**config.mk**
```make
export PLATFORM = asap7
export DESIGN_NAME = bw_product_accumulator
export DESIGN_NICKNAME = d
export VERILOG_FILES = /design/src/rtl/bw_pkg.sv /design/src/rtl/bw_sat_add.sv /design/src/rtl/bw_product_accumulator.sv
export SDC_FILE = /design/constraint.sdc
export NUM_CORES = 1
export LEC_CHECK = 0
export ABC_AREA = 0
export BUFFER_PORTS_ARGS = -buffer_cell BUFx2_ASAP7_75t_R
export CORE_AREA = 1 1 11.9 12.1
export CORNER = TC
export DETAILED_ROUTE_END_ITERATION = 10
export DIE_AREA = 0 0 12.9 13.1
export GPL_TIMING_DRIVEN = 0
export PLACE_DENSITY = 0.86
export SYNTH_ARGS = -nofsm -noshare
export SYNTH_HDL_FRONTEND = slang
export SYNTH_SLANG_ARGS = --single-unit
```
**constraint.sdc**
```tcl
# times in ps, capacitances in fF
create_clock -name clk -period 1180 [get_ports clk]
set_clock_uncertainty 20 [all_clocks]
set_input_delay 177 -clock clk [delete_from_list [all_inputs] [get_ports clk]]
set_output_delay 177 -clock clk [all_outputs]
set_load 10 [all_outputs]
```
**src/rtl/bw_pkg.sv**
```systemverilog
// rtl/bw_pkg.sv - shared types and widths for the product accumulator
package bw_pkg;
  typedef enum logic [1:0] {IDLE, ACCUM, HOLD} bw_acc_state_t;

  localparam int BW_PROD_W = 16;
  localparam int BW_ACC_W  = 24;
  localparam int BW_CNT_W  = 8;
endpackage

```
**src/rtl/bw_sat_add.sv**
```systemverilog
// rtl/bw_sat_add.sv - signed accumulator + product add with saturate or wrap
module bw_sat_add #(
  parameter int PROD_W = 16,
  parameter int ACC_W  = 24
) (
  input  logic [ACC_W-1:0]  a,
  input  logic [PROD_W-1:0] b,
  input  logic              sat_en,
  output logic [ACC_W-1:0]  sum,
  output logic              ovf
);
  localparam logic [ACC_W-1:0] MAX_V = {1'b0, {(ACC_W-1){1'b1}}};
  localparam logic [ACC_W-1:0] MIN_V = {1'b1, {(ACC_W-1){1'b0}}};

  logic [ACC_W:0] w_wide;

  // One guard bit is enough: a single add can leave range by at most one step.
  assign w_wide = {a[ACC_W-1], a} + {{(ACC_W+1-PROD_W){b[PROD_W-1]}}, b};
  assign ovf    = w_wide[ACC_W] ^ w_wide[ACC_W-1];

  always_comb begin
    sum = w_wide[ACC_W-1:0];
    if (ovf && sat_en) sum = w_wide[ACC_W] ? MIN_V : MAX_V;
  end
endmodule

```
**src/rtl/bw_product_accumulator.sv**
```systemverilog
// rtl/bw_product_accumulator.sv - accumulates a run of signed products into one result
module bw_product_accumulator
  import bw_pkg::*;
#(
  parameter int PROD_W = BW_PROD_W,
  parameter int ACC_W  = BW_ACC_W,
  parameter int CNT_W  = BW_CNT_W
) (
  input  logic              clk,
  input  logic              rst_n,
  input  logic              start,
  input  logic [CNT_W-1:0]  len,
  input  logic              sat_en,
  input  logic              prod_valid,
  input  logic [PROD_W-1:0] prod,
  output logic              prod_ready,
  output logic              acc_valid,
  input  logic              acc_ready,
  output logic [ACC_W-1:0]  acc_out,
  output logic              overflow,
  output logic              busy
);
  bw_acc_state_t r_state, w_next;

  logic [CNT_W-1:0] r_len, r_count;
  logic             r_sat, r_ovf, r_ovf_out;
  logic [ACC_W-1:0] r_acc, r_acc_out;
  logic [ACC_W-1:0] w_sum;
  logic             w_add_ovf, w_ovf_run, w_xfer, w_last;

  bw_sat_add #(.PROD_W(PROD_W), .ACC_W(ACC_W)) u_add (
    .a      (r_acc),
    .b      (prod),
    .sat_en (r_sat),
    .sum    (w_sum),
    .ovf    (w_add_ovf)
  );

  assign prod_ready = (r_state == ACCUM);
  assign acc_valid  = (r_state == HOLD);
  assign busy       = (r_state != IDLE);
  assign acc_out    = r_acc_out;
  assign overflow   = r_ovf_out;
  assign w_xfer     = prod_valid && prod_ready;
  assign w_last     = (r_count + CNT_W'(1)) == r_len;
  assign w_ovf_run  = r_ovf | w_add_ovf;

  always_ff @(posedge clk or negedge rst_n) begin
    if (!rst_n) r_state <= IDLE;
    else        r_state <= w_next;
  end

  always_comb begin
    w_next = r_state;
    case (r_state)
      IDLE:    if (start) w_next = (len == '0) ? HOLD : ACCUM;
      ACCUM:   if (w_xfer && w_last) w_next = HOLD;
      HOLD:    if (acc_ready) w_next = IDLE;
      default: w_next = IDLE;
    endcase
  end

  always_ff @(posedge clk or negedge rst_n) begin
    if (!rst_n) begin
      r_len     <= '0;
      r_count   <= '0;
      r_sat     <= 1'b0;
      r_ovf     <= 1'b0;
      r_acc     <= '0;
      r_acc_out <= '0;
      r_ovf_out <= 1'b0;
    end else begin
      case (r_state)
        IDLE: if (start) begin
          r_len     <= len;
          r_sat     <= sat_en;
          r_acc     <= '0;
          r_ovf     <= 1'b0;
          r_count   <= '0;
          r_acc_out <= '0;
          r_ovf_out <= 1'b0;
        end
        ACCUM: if (w_xfer) begin
          r_acc   <= w_sum;
          r_ovf   <= w_ovf_run;
          r_count <= r_count + CNT_W'(1);
          // Result registers load only on the final product so they read 0 mid-run.
          if (w_last) begin
            r_acc_out <= w_sum;
            r_ovf_out <= w_ovf_run;
          end
        end
        HOLD: if (acc_ready) begin
          r_acc_out <= '0;
          r_ovf_out <= 1'b0;
        end
        default: ;
      endcase
    end
  end
endmodule

```
# [Yosys cells after proc, flatten, opt, wreduce, memory -nomap -nowiden]
# Cells that the tools add are included.
# Widths: inputs -> output; s select.
[totals] out_inout_bits=28 mem_count=0 ramBits=0 wordCells=56 input_bits=30 register_bits=69 latchBits=0 rom_bits=0
[op_classes] add_sub_neg=2 bitwise=2 n_mul=0 div=0 muxes=24 eq_ne=8 n_reduce_logical=12 n_lt_le_gt_ge=0 n_shift=0
[op_table] cell="$mux 24" n=7
[op_table] cell="$pmux 24 s3" n=1
[op_table] cell="$pmux 24 s2" n=1
[op_table] cell="$add 24x16->25" n=1
[op_table] cell="$mux 8" n=2
[op_table] cell="$pmux 8 s2" n=1
[op_table] cell="$add 8x1->8 const B" n=1
[op_table] cell="$eq 8x8->1" n=1
[op_table] cell="$logic_not 8->1" n=1
[op_table] cell="$mux 2" n=4
[op_table] cell="$ne 2x1->1 const B" n=4
[op_table] cell="$pmux 2 s3" n=1
[op_table] cell="$reduce_and 3->1" n=2
[op_table] cell="$mux 1" n=5
[op_table] cell="$reduce_and 5->1" n=1
[op_table] cell="$reduce_bool 2->1" n=2
[op_table] cell="$logic_and 1x1->1" n=3
[op_table] cell="$pmux 1 s3" n=1
[op_table] cell="$reduce_bool 3->1" n=1
[op_table] cell="$eq 2x1->1 const B" n=1
[op_table] cell="$eq 2x2->1 const B" n=1
[op_table] cell="$logic_not 2->1" n=1
[op_table] cell="$ne 2x2->1 const B" n=1
[op_table] cell="$pmux 1 s2" n=1
[op_table] cell="other kinds (3)" n=3

# [Depth between registers and ports, before layout]
# Gate-level depths: netlist (run 1).
[depth] ltp_word=7 depth_mapped=16 mapped_depth_nobuf=15

# [Cells and area by module]
# From an unflattened synthesis (run 1), not the netlist that was laid out.
[hier_totals] cells_unflattened=550 area_unflattened_um2=73.483
[modules_own_cells] mod="bw_product_accumulator" cells_per_inst=315 area_per_inst_um2=47.356 seq_area_each_um2=26.157 n_inst=1
[modules_own_cells] mod="bw_sat_add" cells_per_inst=235 area_per_inst_um2=26.127 seq_area_each_um2=0.000 n_inst=1

# [Worst setup path after synthesis (run 1)]
# No wires, ideal clock.
[synth_timing] path_type="input-to-reg" from="input prod[5]" to="register r_acc_out[21] (netlist: acc_out[21])" path_buffers=2 path_slack_ps=431.0 arrival_ps=701.9 cell_stages=16 t_required_ps=1132.9 setup_ps=27.1 cell_sequence="XNOR2x2 AND2x2 AO32x1 AO31x2 NAND3x1 AND2x2 OR4x1 AOI22x1 FAx1 XOR2x2 OR2x2 BUFx2 BUFx2 AND2x2 AOI211x1 OAI22x1"
[synth_via] elab_chain_len=7 word_cells_on_any_way=8 cone_classes="add/sub: 1; mux: 5; bitwise: 1; reduce/logical: 1"
[synth_lines] item="from (decl)" line="bw_product_accumulator.sv:15" text="input logic [PROD_W-1:0] prod,"
[synth_lines] item="$add 24x16->25 *" line="bw_sat_add.sv:18" text="assign w_wide = {a[ACC_W-1], a} + {{(ACC_W+1-PROD_W){b[PROD_W-1]}}, b};"
[synth_lines] item="$xor 1x1->1" line="bw_sat_add.sv:19" text="assign ovf = w_wide[ACC_W] ^ w_wide[ACC_W-1];"
[synth_lines] item="$logic_and 1x1->1" line="bw_sat_add.sv:23" text="if (ovf && sat_en) sum = w_wide[ACC_W] ? MIN_V : MAX_V;"
[synth_lines] item="$mux 24 *" line="bw_sat_add.sv:23"
[synth_lines] item="$mux 24 *" line="bw_product_accumulator.sv:88" text="if (w_last) begin"
[synth_lines] item="$mux 24 *" line="bw_product_accumulator.sv:83" text="ACCUM: if (w_xfer) begin"
[synth_lines] item="$pmux 24 s3 *" line="bw_product_accumulator.sv:73" text="case (r_state)"
[synth_lines] item="to (signal assigned)" line="bw_product_accumulator.sv:89" text="r_acc_out <= w_sum;"
[synth_lines] item="to (decl)" line="bw_product_accumulator.sv:27" text="logic [ACC_W-1:0] r_acc, r_acc_out;"
# Every way passes the cells marked *; elsewhere a longest branch is shown, timed or not. The select of a mux whose other input is x is not followed.
# A chain may end at the register's enable or synchronous reset.

# [Worst setup path after layout (run 1)]
[layout_timing] from="input prod[6]" to="register r_acc_out[21] (netlist: acc_out[21])"
# Same word-level chain as after synthesis.

==> run summary, run 1 <==
Timing would allow up to 1.28 GHz. Total M3 wirelength after detailed routing: 771 um. The worst setup path is captured at a register. The cell sitting at the root of the clock tree is a BUFx4_ASAP7_75t_R.

The slew at the pin closest to its max-slew limit was 130 ps; the share of layout cells above drive strength 1 was 35.1%. Quantity of gates resized following cts: 0. After detailed routing, the wire length on M2 is 542 um. Startpoint-to-endpoint class of the critical path: input pin to register.

The run finished with clean final reports. By area the synthesized netlist is led by DFFASRHQNx1_ASAP7_75t_R 35%, AO21x1_ASAP7_75t_R 8.7%, XNOR2x2_ASAP7_75t_R 6.4%, AND3x1_ASAP7_75t_R 5.4%, AND2x2_ASAP7_75t_R 4.2%. Dividing total power by cell area gives a power density of 6280 mW/mm^2. The die covers 169 sq um.

Row generation in the floorplan step produced 40 rows. The max-slew headroom at the worst pin was 59.4%; the mean area per synthesized cell was 0.135 sq um. The count of antenna-violating nets left after detailed routing was 0.

The tools report the count of cell types in the netlist as 44. The final antenna diode count came out at 0. The final critical path time including I/O delays and setup is 779 ps.

Setup repair after global routing left no endpoint under its margin. For this block, the routed nets add up to 1570 um of wire. After legalization and detailed placement, the total HPWL measured 1170 um. The run gives 144 as the initial DRC count. The overflow left after global routing was 0.

The number of cells on the worst hold path was 1. Clock-pin slew was measured on the worst setup and hold paths at 22 ps. The total area inside the core boundary comes to 117 sq um.

The logs give 0 for the number of failing setup endpoints in the final timing report and 5797 for the via count of the routed design. Sequential share of the synthesized area: 35.0%. The quantity of I/O buffers inserted on ports came out at 55.

Of the available clock period, the critical path in the final layout requires 66.0%. The worst-case reg-to-reg path depth is 16, and the total power consumption of the routed design is 0.542 mW. The tools report the clock latency at the later pin of the worst-skew pair as 65 ps.

After synthesis, the largest area contributor takes up 35.0% of total cell area. Synthesis handed over a netlist of 555 instances. The layout has 600 filler cells.

The cell area that synthesis handed to floorplanning was 74.8 sq um. Hold repair after CTS inserted 0 buffers. The boundary pin count is 58. Among all flip-flop cells after synthesis, the most frequent one is DFFASRHQNx1_ASAP7_75t_R.

The mean routed wirelength per cell was 2.03 um. The number of synthesis warnings came out at 1. The first global-routing pass estimated 2530 um of wire. The number of clock buffers added by TritonCTS is 9. The tools report the data arrival time of the critical path as 802 ps. The number of standard cells in the final layout excluding fillers is 775. Including well taps, the total number of placed cells is 758. Before antenna repair, the detailed router went through 4 iterations. The clock tree synthesis step divided the H-tree into 3 levels. For the via count of the first global-routing pass, the log shows 5294. Entering global routing, the biggest net connects 70 pins.

In this run the deepest clock path goes through 2 buffers. The analysis attributes to cell leakage a power of 59.0 nW. Summed over all nets, wire length on M4 after detailed routing comes to 205 um. The overall die height is 13.1 um.

The peak ir drop on the vdd network came out at 2.75 mV. The tools report the setup TNS as 0 ps. The number of clock sinks was 69; the number of hold violations in the final report was 0. The worst hold path belongs to the class register to register. The area of combinational cells with multiple inputs was 43.6 sq um; the relative area change from synthesis to final layout was 15.6%. For the global-route usage over all layers, the log shows 11.7%. For the data required time of the critical path, the log shows 1203 ps. The congestion estimate from routability-driven global placement came to 0.568. The final-report max-slew violation count was 0; the via-per-instance ratio was 7.48. Library cell with the largest summed area after synthesis: DFFASRHQNx1_ASAP7_75t_R.

The sequential cell area is 26.2 sq um, and the count of state elements after synthesis is 69. The logs give 63.8% for the starting density of the core and 0 for the buffers inserted during post-CTS setup optimization. STA classifies the critical path startpoint as an input pin. TritonCTS built the clock tree. The horizontal die dimension was 12.9 um. The count of max-cap constraint violations was 0; the peak fanout along the critical path was 10. The share of synthesized registers carrying an async set or reset works out to 100%. The tools report the count of nets after finishing as 723. The tools report the number of design rule violations left after detail routing as 0.
[layout by cell type, fill, tap and decap left out, types with 7 or more instances in the layout]
cell type / netlist / layout
TIEHIx1_ASAP7_75t_R: 1 / 69
AO22x1_ASAP7_75t_R: 15 / 15
AO21x1_ASAP7_75t_R: 74 / 74
NOR2x1_ASAP7_75t_R: 21 / 21
AOI21x1_ASAP7_75t_R: 7 / 7
AND4x1_ASAP7_75t_R: 7 / 7
OR2x2_ASAP7_75t_R: 17 / 17
OA21x2_ASAP7_75t_R: 17 / 17
XNOR2x2_ASAP7_75t_R: 30 / 30
DFFASRHQNx1_ASAP7_75t_R: 69 / 69
OAI22x1_ASAP7_75t_R: 7 / 7
INVx1_ASAP7_75t_R: 60 / 60
XOR2x2_ASAP7_75t_R: 13 / 13
AND3x1_ASAP7_75t_R: 46 / 46
OAI21x1_ASAP7_75t_R: 12 / 12
OA211x2_ASAP7_75t_R: 11 / 11
OR3x1_ASAP7_75t_R: 9 / 9
BUFx4_ASAP7_75t_R: 0 / 9
AND2x2_ASAP7_75t_R: 36 / 36
AO32x1_ASAP7_75t_R: 11 / 11
NAND2x1_ASAP7_75t_R: 15 / 15
BUFx2_ASAP7_75t_R: 25 / 81
[metal layers]
layer	GRT usage, %	up-vias	part of all wire, %
M7	0	-	0
M1	-	2128	-
M2	27.7	3142	34
M4	2.68	53	13
M3	23.1	474	49
M6	0	0	0
M5	3.88	0	3.4
[registers in the layout, summed over array words and instances (netlist names)]
register	cells
acc_out	24
overflow	1
r_acc	24
r_count	8
r_len	8
r_ovf	1
r_sat	1
r_state	2
[cell families (layout without fill, tap and decap cells)]
group | count (synthesis) | count (layout) | share of synthesized area, %
AOI/OAI and AO/OA | 179 | 179 | 27.2
xor gates and xnor gates | 45 | 45 | 9.69
adders and majority gates | 3 | 3 | 0.722
buffers and inverters | 90 | 162 | 6.57
DFF | 69 | 69 | 35.0
other | 1 | 69 | 0.0585
and+or+nand+nor | 168 | 168 | 20.8
[Yosys cell counts (2+ instances only)]
cell type                number
NOR3x1_ASAP7_75t_R            5
AOI22x1_ASAP7_75t_R           2
DFFASRHQNx1_ASAP7_75t_R      69
XOR2x2_ASAP7_75t_R           13
OR3x1_ASAP7_75t_R             9
AO21x1_ASAP7_75t_R           74
AO22x2_ASAP7_75t_R            4
OR2x2_ASAP7_75t_R            17
FAx1_ASAP7_75t_R              2
OA31x2_ASAP7_75t_R            3
AND2x2_ASAP7_75t_R           36
XNOR2x1_ASAP7_75t_R           2
AOI211x1_ASAP7_75t_R          6
AO31x2_ASAP7_75t_R            3
BUFx2_ASAP7_75t_R            25
OA211x2_ASAP7_75t_R          11
OR4x1_ASAP7_75t_R             6
AND3x1_ASAP7_75t_R           46
OA21x2_ASAP7_75t_R           17
AND4x1_ASAP7_75t_R            7
AO21x2_ASAP7_75t_R            3
AOI21x1_ASAP7_75t_R           7
INVx1_ASAP7_75t_R            60
OAI21x1_ASAP7_75t_R          12
AO32x1_ASAP7_75t_R           11
NAND3x1_ASAP7_75t_R           2
NOR2x1_ASAP7_75t_R           21
AO22x1_ASAP7_75t_R           15
OAI22x1_ASAP7_75t_R           7
XNOR2x2_ASAP7_75t_R          30
NAND2x1_ASAP7_75t_R          15
BUFx3_ASAP7_75t_R             3
[layout make-up]
type	count	share of cell area (%)
tie	69	3.49
buffer	29	2.58
sequential	69	30.3
tap	80	2.70
clock inverter	2	0.202
timing repair buffer	57	5.32
multi-input combinational	395	50.5
clock buffer	13	1.82
inverter	61	3.10
[report_power, final]
group / switching, mW / internal, mW
registers: 0.0225 / 0.101
clock network: 0.0253 / 0.0252
logic: 0.204 / 0.164
total: 0.251 / 0.291
[per-stage QoR]
stage / hold slack (ps) / instance area (sq um) / setup slack [ps] / util, %
2_1_floorplan: 35.1 / 77.7 / 431 / -
3_3_place_gp: 37.0 / 84.1 / 351 / 71.7
3_5_place_dp: 38.0 / 84.1 / 344 / 71.7
4_1_cts: 37.5 / 85.8 / 411 / 73.2
5_1_grt: 39.6 / 86.4 / 391 / 73.7
6_report: 37.8 / 86.4 / 401 / 73.7
[final timing paths]
path,to,slack [ps],start
min in group asynchronous,r_len[5],106,rst_n
max reg2reg,acc_out[21],459,r_acc[8]
min reg2reg,acc_out[13],38,acc_out[13]
max,acc_out[21],401,prod[6]
min,acc_out[13],38,acc_out[13]
max in group asynchronous,r_acc[8],945,rst_n
[worst max-delay path: stages]
cell and delay, ps:
BUFx2_ASAP7_75t_R 20, XNOR2x2_ASAP7_75t_R 35, AND2x2_ASAP7_75t_R 25, AO32x1_ASAP7_75t_R 27, AO31x2_ASAP7_75t_R 35, NAND3x1_ASAP7_75t_R 35
AND2x2_ASAP7_75t_R 35, OR4x1_ASAP7_75t_R 36, AOI22x1_ASAP7_75t_R 22, FAx1_ASAP7_75t_R 112, XOR2x2_ASAP7_75t_R 64, OR2x2_ASAP7_75t_R 22
BUFx2_ASAP7_75t_R 29, BUFx2_ASAP7_75t_R 42, AND2x2_ASAP7_75t_R 27, AOI211x1_ASAP7_75t_R 28, OAI22x1_ASAP7_75t_R 23
No activity file was read; power rests on OpenSTA's default activity.
==> run 2, diff against run 1 <==
CORE_AREA = 1 1 12.3 12.5   (was 1 1 11.9 12.1)
DIE_AREA = 0 0 13.3 13.5   (was 0 0 12.9 13.1)
PLACE_DENSITY = 0.81   (was 0.86)
clock period = 780 ps   (was 1180 ps; I/O delays follow)
==> run 2 against run 1 <==
- sequential share of layout area hardly changed
- global-route usage is 0.71 points lower
- combinational power is 51% higher
- largest cell class unchanged
- register-to-register slack worse by 390 ps
- non-clock buffer count stayed put
- critical path type is now register to register
- highest routed layer unchanged
- clock-buffer cell count stayed put
- total power is 51% higher
- via count is 1.0% lower
- routed wire length is 2.1% higher
- flip-flop and latch count stayed put
==> run summary, run 2 (synthesis gave the netlist of run 1 again) <==
The switching share of power is 46.0% (-0.32 points), and the post-layout instance area is 86.5 sq um (about the same). Final antenna diode count: 0 (unchanged). The instance area after placement came out at 84.2 sq um (+0.14%).

The leakage component of the power is 59.0 nW (about the same). TritonCTS built the clock tree. The final-report max-slew violation count came out at 0 (unchanged). Share of power burned in registers: 22.8% (about the same). The worst-case reg-to-reg path depth is 16 (unchanged), and the overflow left after global routing is 0 (unchanged). For the total number of H-tree levels, the log shows 3 (unchanged). The flow ran to the end, and the final reports show no timing, DRC or antenna violations. The worst hold path begins at acc_out[14]. Timing would allow up to 1.40 GHz. In this run the most used layer during global routing was M2. Post-route worst setup slack: 64.7 ps (-337 ps). The peak fanout along the critical path is 10 (unchanged), and the final critical path time including I/O delays and setup is 715 ps. The cell chosen for the clock root was BUFx4_ASAP7_75t_R.

The slew at the pin closest to its max-slew limit was 122 ps (-8.45 ps). The commonest non-fill, non-tap cell in the layout was BUFx2_ASAP7_75t_R. The tools report the worst hold slack across all endpoints as 37.2 ps (-0.584 ps). The number of clock sinks is 69 (unchanged), and the overall die height is 13.5 um (+3.1%). The tools report the global-route usage over all layers as 10.9% (-0.71 points). The combinational power share was 67.9% (about the same). The top cell types in the final layout, fill and taps aside, are 80 x BUFx2_ASAP7_75t_R, 74 x AO21x1_ASAP7_75t_R, 69 x DFFASRHQNx1_ASAP7_75t_R, 69 x TIEHIx1_ASAP7_75t_R, 60 x INVx1_ASAP7_75t_R. The total of fill cells in the finished design is 729 (+22%), and the area of combinational cells with multiple inputs is 43.6 sq um (unchanged). The critical path in this run is classified as register to register. The horizontal die dimension is 13.3 um (+3.1%), and the first-pass GRT wire length is 2530 um (about the same). The M4 usage in global routing was 2.96% (+0.28 points). Boundary pin count: 58 (unchanged). The share of layout cells above drive strength 1 was 34.9% (-0.19 points).

The number of cells on the worst hold path was 1 (unchanged). The run gives 2 (unchanged) as the clock tree buffer depth. Clock latency at the later pin of the worst-skew pair: 64 ps (about the same). The worst register-to-register path ends at acc_out[21]. The tools report the max-slew headroom at the worst pin as 62.0% (+2.6 points).

The run gives 739 ps (-62 ps) as the data arrival time of the critical path. The logs give 5.77 ps (-338 ps) for the post-placement setup slack and 9.3% (about the same) for the proportion of power drawn by the clock network. The run gives 127 sq um (+8.7%) as the placeable core region.

For the setup TNS, the log shows 0 ps (unchanged). The number of failing setup endpoints in the final timing report is 0 (unchanged), and the hold buffer count at cts is 0 (unchanged). The M2 track demand over resource is 25.5% (-2.2 points). The run gives 0 (unchanged) as the quantity of gates resized following cts. The tools report the reported net switching power as 0.378 mW (+50%).

The startpoint of the lowest-slack register-to-register path is r_acc[8]. The mean routed wirelength per cell works out to 2.07 um (+1.8%). The run gives 22.3% (-0.79 points) as the M3 global-route usage. The tools report the maximum number of pins on one net before global-route repair as 70 (unchanged). The worst setup path is launched from a register. Total power per unit cell area: 9500 mW/mm^2 (+51%).

Via count of the routed design: 5737 (-1.0%). Slack of the worst reg-to-reg path: 65 ps (-394 ps). The final core area utilization was 67.9% (-5.8 points). The hold path endpoint was acc_out[14]. The total power consumption of the routed design was 0.821 mW (+51%); the cell-internal power was 0.443 mW (+52%).

For the buffers inserted during post-CTS setup optimization, the log shows 0 (unchanged). The tightest min-delay check is of the register to register type. The first-pass detailed-route iteration total is 2 (-2). The via count of the first global-routing pass is 5224 (-1.3%), and the total clock buffers created by CTS is 9 (unchanged). The number of hold violations in the final report was 0 (unchanged); the via-per-instance ratio was 7.38 (-1.3%).

The weighted congestion reported at the end of routability-driven placement is 0.572 (+0.79%). The quantity of I/O buffers inserted on ports was 55 (unchanged); the number of design rule violations left after detail routing was 0 (unchanged). The count of nets after finishing is 723 (unchanged), and the relative area change from synthesis to final layout is 15.7% (about the same). The initial DRC count is 133 (-7.6%), and the count of max-cap constraint violations is 0 (unchanged). Setup repair after global routing left no endpoint under its margin. Origin of the worst setup path: r_acc[8]. Die area: 180 sq um (+6.2%).

The routed wire length is 1610 um (+2.1%), and the peak ir drop on the vdd network is 5.01 mV (+82%). The cell count after placement was 762 (+0.53%); the data required time of the critical path was 804 ps (-399 ps). Dividing the final minimum period by the clock period gives 91.7%.

The detailed placer's ending HPWL is 1200 um (+2.5%), and the number of cell rows is 42 (+5.0%). The count of antenna-violating nets left after detailed routing is 0 (unchanged). The worst setup path is captured at a register. The sequential cell area was 26.2 sq um (unchanged).

The number of standard cells in the final layout excluding fillers was 777 (+0.26%). The clock edge transition at the registers on the reported setup and hold paths works out to 22 ps (about the same). The starting density of the core was 58.7% (-5.1 points).
## run 2: cell count changes in the layout (fill, tap and decap cells not counted), sizes merged
| cell | change |
|---|---|
| INV | -2 |
## run 2: how the worst max path moves through the flow
stage / to / slack (ps) / cells past startpoint
global route: acc_out[21] / 38 / 16
finish: acc_out[21] / 65 / 16
detailed placement: acc_out[21] / 6 / 17
global placement: acc_out[21] / 9 / 16
floorplan: acc_out[21] / 91 / 16
CTS: acc_out[21] / 65 / 16
## run 2: layer usage
| layer | up-vias | wire (um) |
|---|---|---|
| M6 | 0 | 0 |
| M5 | 0 | 40 |
| M7 | - | 0 |
| M4 | 46 | 186 |
| M1 | 2126 | - |
| M2 | 3163 | 573 |
| M3 | 402 | 805 |
## run 2: final cells by class
cell class / instances / area share [%]
buffer: 29 / 2.58
clock buffer: 13 / 1.97
inverter: 61 / 3.10
multi-input combinational: 395 / 50.5
sequential: 69 / 30.2
tap: 84 / 2.83
tie: 69 / 3.49
timing repair buffer: 57 / 5.31
## run 2: worst max-delay path: stages (launching register included)
cell and delay (ps):
DFFASRHQNx1_ASAP7_75t_R 65, INVx1_ASAP7_75t_R 23, OA211x2_ASAP7_75t_R 31, AO21x1_ASAP7_75t_R 19, AO221x1_ASAP7_75t_R 31, AOI221x1_ASAP7_75t_R 57
AND2x2_ASAP7_75t_R 43, OR4x1_ASAP7_75t_R 36, AOI22x1_ASAP7_75t_R 21, FAx1_ASAP7_75t_R 106, XOR2x2_ASAP7_75t_R 63, OR2x2_ASAP7_75t_R 22
BUFx2_ASAP7_75t_R 30, BUFx2_ASAP7_75t_R 42, AND2x2_ASAP7_75t_R 27, AOI211x1_ASAP7_75t_R 30, OAI22x1_ASAP7_75t_R 24
## run 2: power groups by stage
| stage | combinational [mW] | sequential [mW] | clock (mW) |
|---|---|---|---|
| 2_1_floorplan | 0.479 | 0.185 | 0 |
| 3_3_place_gp | 0.544 | 0.189 | 0 |
| 3_5_place_dp | 0.551 | 0.190 | 0 |
| 4_1_cts | 0.554 | 0.187 | 0.0767 |
| 5_1_grt | 0.578 | 0.190 | 0.0801 |
| 6_report | 0.557 | 0.187 | 0.0762 |
==> run 3, diff against run 2 <==
GPL_TIMING_DRIVEN = not set   (was 0)
==> run 3 against run 2 <==
- register-to-register slack better by 43 ps
- critical path depth fell by 1
- die area unchanged
- largest power group unchanged
==> run summary, run 3 (synthesis gave the netlist of run 1 again) <==
The tools report the number of hold violations in the final report as 0 (unchanged). The setup path with the least slack is of type register to register. The setup TNS was 0 ps (unchanged); the count of max-cap constraint violations was 0 (unchanged).

The placeable core region was 127 sq um (unchanged). The run gives 696 (-3.7%) as the count of nets after finishing. The tools report the M2 track demand over resource as 25.7% (+0.21 points). Clock tree synthesis selected as its root buffer the cell BUFx4_ASAP7_75t_R. The worst hold path belongs to the class register to register.

The buffers inserted during post-CTS setup optimization is 0 (unchanged). The data arrival time of the critical path is 692 ps (-47 ps). TritonCTS built the clock tree. The slew at the pin closest to its max-slew limit works out to 239 ps (+118 ps). The tools report the quantity of gates resized following cts as 0 (unchanged). Initial DRC count: 138 (+3.8%).

The area growth from synthesis to layout is 12.1%. For the routed wire length, the log shows 1500 um (-6.4%). The run finished with clean final reports. The slowest stage of the critical path is the FAx1_ASAP7_75t_R cell. The logs give 0 (unchanged) for the final antenna diode count and 70 (unchanged) for the maximum number of pins on one net before global-route repair. Overflow left after global routing: 0 (unchanged).

The run gives 9 (unchanged) as the total clock buffers created by CTS. The first-pass GRT wire length was 2470 um (-2.3%). The highest clock rate is 1.49 GHz (+6.5%). The count of antenna-violating nets left after detailed routing was 0 (unchanged); the clock edge transition at the registers on the reported setup and hold paths was 22 ps (about the same).

The horizontal die dimension came out at 13.3 um (unchanged). The worst hold path begins at acc_out[13]. The total power consumption of the routed design came out at 0.788 mW (-4.0%). In the layout the commonest cells are 74 x AO21x1_ASAP7_75t_R, 69 x DFFASRHQNx1_ASAP7_75t_R, 69 x TIEHIx1_ASAP7_75t_R. The peak ir drop on the vdd network is 5.26 mV (+5.0%), and the final critical path time including I/O delays and setup is 672 ps (-43.4 ps). Setup repair after global routing left no endpoint under its margin.

The number of cells on the worst hold path was 1 (unchanged); the number of failing setup endpoints in the final timing report was 0 (unchanged). Max-slew headroom at the worst pin: 25.2% (-37 points). The die area is 180 sq um (unchanged), and the detailed placer's ending HPWL is 1100 um (-8.3%). The critical path goes through INVx1 -> OA211x2 -> AO21x1 -> AO221x1 -> AOI221x1 -> AND2x2 -> OR4x1 -> AOI22x1 -> FAx1 -> XOR2x2 -> NOR2x1 -> OR2x2 -> AOI211x1 -> AOI211x1 -> OAI22x1. The type of origin of the critical path is a register. Delay of the slowest cell on the worst path: 111 ps (+4 ps). In this run the critical register-to-register path is captured at acc_out[21]. The peak fanout along the critical path is 8 (-2), and the slack of the worst reg-to-reg path is 108 ps (+43 ps). The total number of cells along the worst setup path is 15 (-1).

The worst setup path is captured at a register. The most common cell type on the critical path was AOI211x1_ASAP7_75t_R. The number of cell rows is 42 (unchanged). The run gives 63 ps (about the same) as the clock latency at the later pin of the worst-skew pair. The M4 usage in global routing was 2.93% (-0.022 points); the starting density of the core was 58.7% (unchanged). For the number of clock sinks, the log shows 69 (unchanged). The post-layout instance area was 83.8 sq um (-3.1%). The tools report the boundary pin count as 58 (unchanged).

The tools report the weighted congestion reported at the end of routability-driven placement as 0.549 (-4.1%). The overall die height came out at 13.5 um (unchanged). The quantity of I/O buffers inserted on ports is 57 (+3.6%).

The run gives 82.3 sq um (-2.3%) as the instance area after placement. The run gives 10.5% (-0.42 points) as the global-route usage over all layers. The worst register-to-register path begins at r_acc[8]. The data required time of the critical path was 800 ps (-4 ps); the worst hold slack across all endpoints was 36.7 ps (-0.510 ps). The tools report the number of design rule violations left after detail routing as 0 (unchanged).

The sum of buffers and inverters on the critical path is 1 (-2), and the total power per unit cell area is 9410 mW/mm^2 (-0.93%). Share of layout cells above drive strength 1: 32.4% (-2.5 points). The via-per-instance ratio is 7.43 (+0.61%). For the M3 global-route usage, the log shows 20.6% (-1.8 points). The via count of the first global-routing pass is 5032 (-3.7%), and the post-route clock period utilization is 86.1% (-5.6 points). Leaving out fill and tap cells, the most frequent cell in the layout is AO21x1_ASAP7_75t_R. The first-pass detailed-route iteration total came out at 4 (+2). The worst-case reg-to-reg path depth was 15 (-1); the via count of the routed design was 5579 (-2.8%). The clock tree buffer depth was 2 (unchanged). The tools report the hold buffer count at cts as 0 (unchanged). For the leakage component of the power, the log shows 55.3 nW (-6.3%). Among cell families on the critical path, the largest total delay comes from compound AO/OA/AOI/OAI gates. The total number of H-tree levels was 3 (unchanged); the mean routed wirelength per cell was 2.00 um (-3.2%). The tools report the final-report max-slew violation count as 0 (unchanged). For hold timing, the worst endpoint is acc_out[13]. M2 is the most crowded layer.
run 3: cell count changes in the layout (fill, tap and decap cells not counted), sizes merged:
| cell | change |
|---|---|
| BUF | -27 |
| INV | +1 |
run 3: through the flow:
step / worst slack (ps) / utilization, % / std cells
after CTS: 111 / 65.8 / 751
after floorplan: 91.0 / - / 623
after global routing: 80.5 / 65.8 / 751
after detailed placement: 54.6 / 64.6 / 737
after global placement: 71.1 / 64.6 / 737
final: 108 / 65.8 / 751
run 3: worst max path at each step:
| stage | endpoint | from | slack (ps) |
|---|---|---|---|
| final | acc_out[21] | r_acc[8] | 108 |
| after global routing | acc_out[21] | r_acc[8] | 80 |
| after detailed placement | acc_out[20] | prod[6] | 55 |
| after CTS | acc_out[21] | r_acc[8] | 111 |
| after floorplan | acc_out[21] | prod[5] | 91 |
| after global placement | acc_out[20] | prod[6] | 71 |
run 3: area by class of cell:
class | instances | area, sq um
tap | 84 | 2.45
tie | 69 | 3.02
multi-input combinational | 395 | 43.6
timing repair buffer | 59 | 4.33
fill | 672 | 43.6
clock buffer | 13 | 1.44
clock inverter | 1 | 0.0729
inverter | 61 | 2.68
sequential | 69 | 26.2
run 3: report_power, final:
group	switching, mW	total (mW)	internal (mW)
Combinational	0.285	0.518	0.233
Clock	0.0353	0.0686	0.0333
Sequential	0.0483	0.202	0.153
run 3: routing by layer:
layer,vias up,wire length (um)
M1,2073,-
M2,3069,549
M3,400,731
M4,37,186
M5,0,35
M6,0,0
M7,-,0
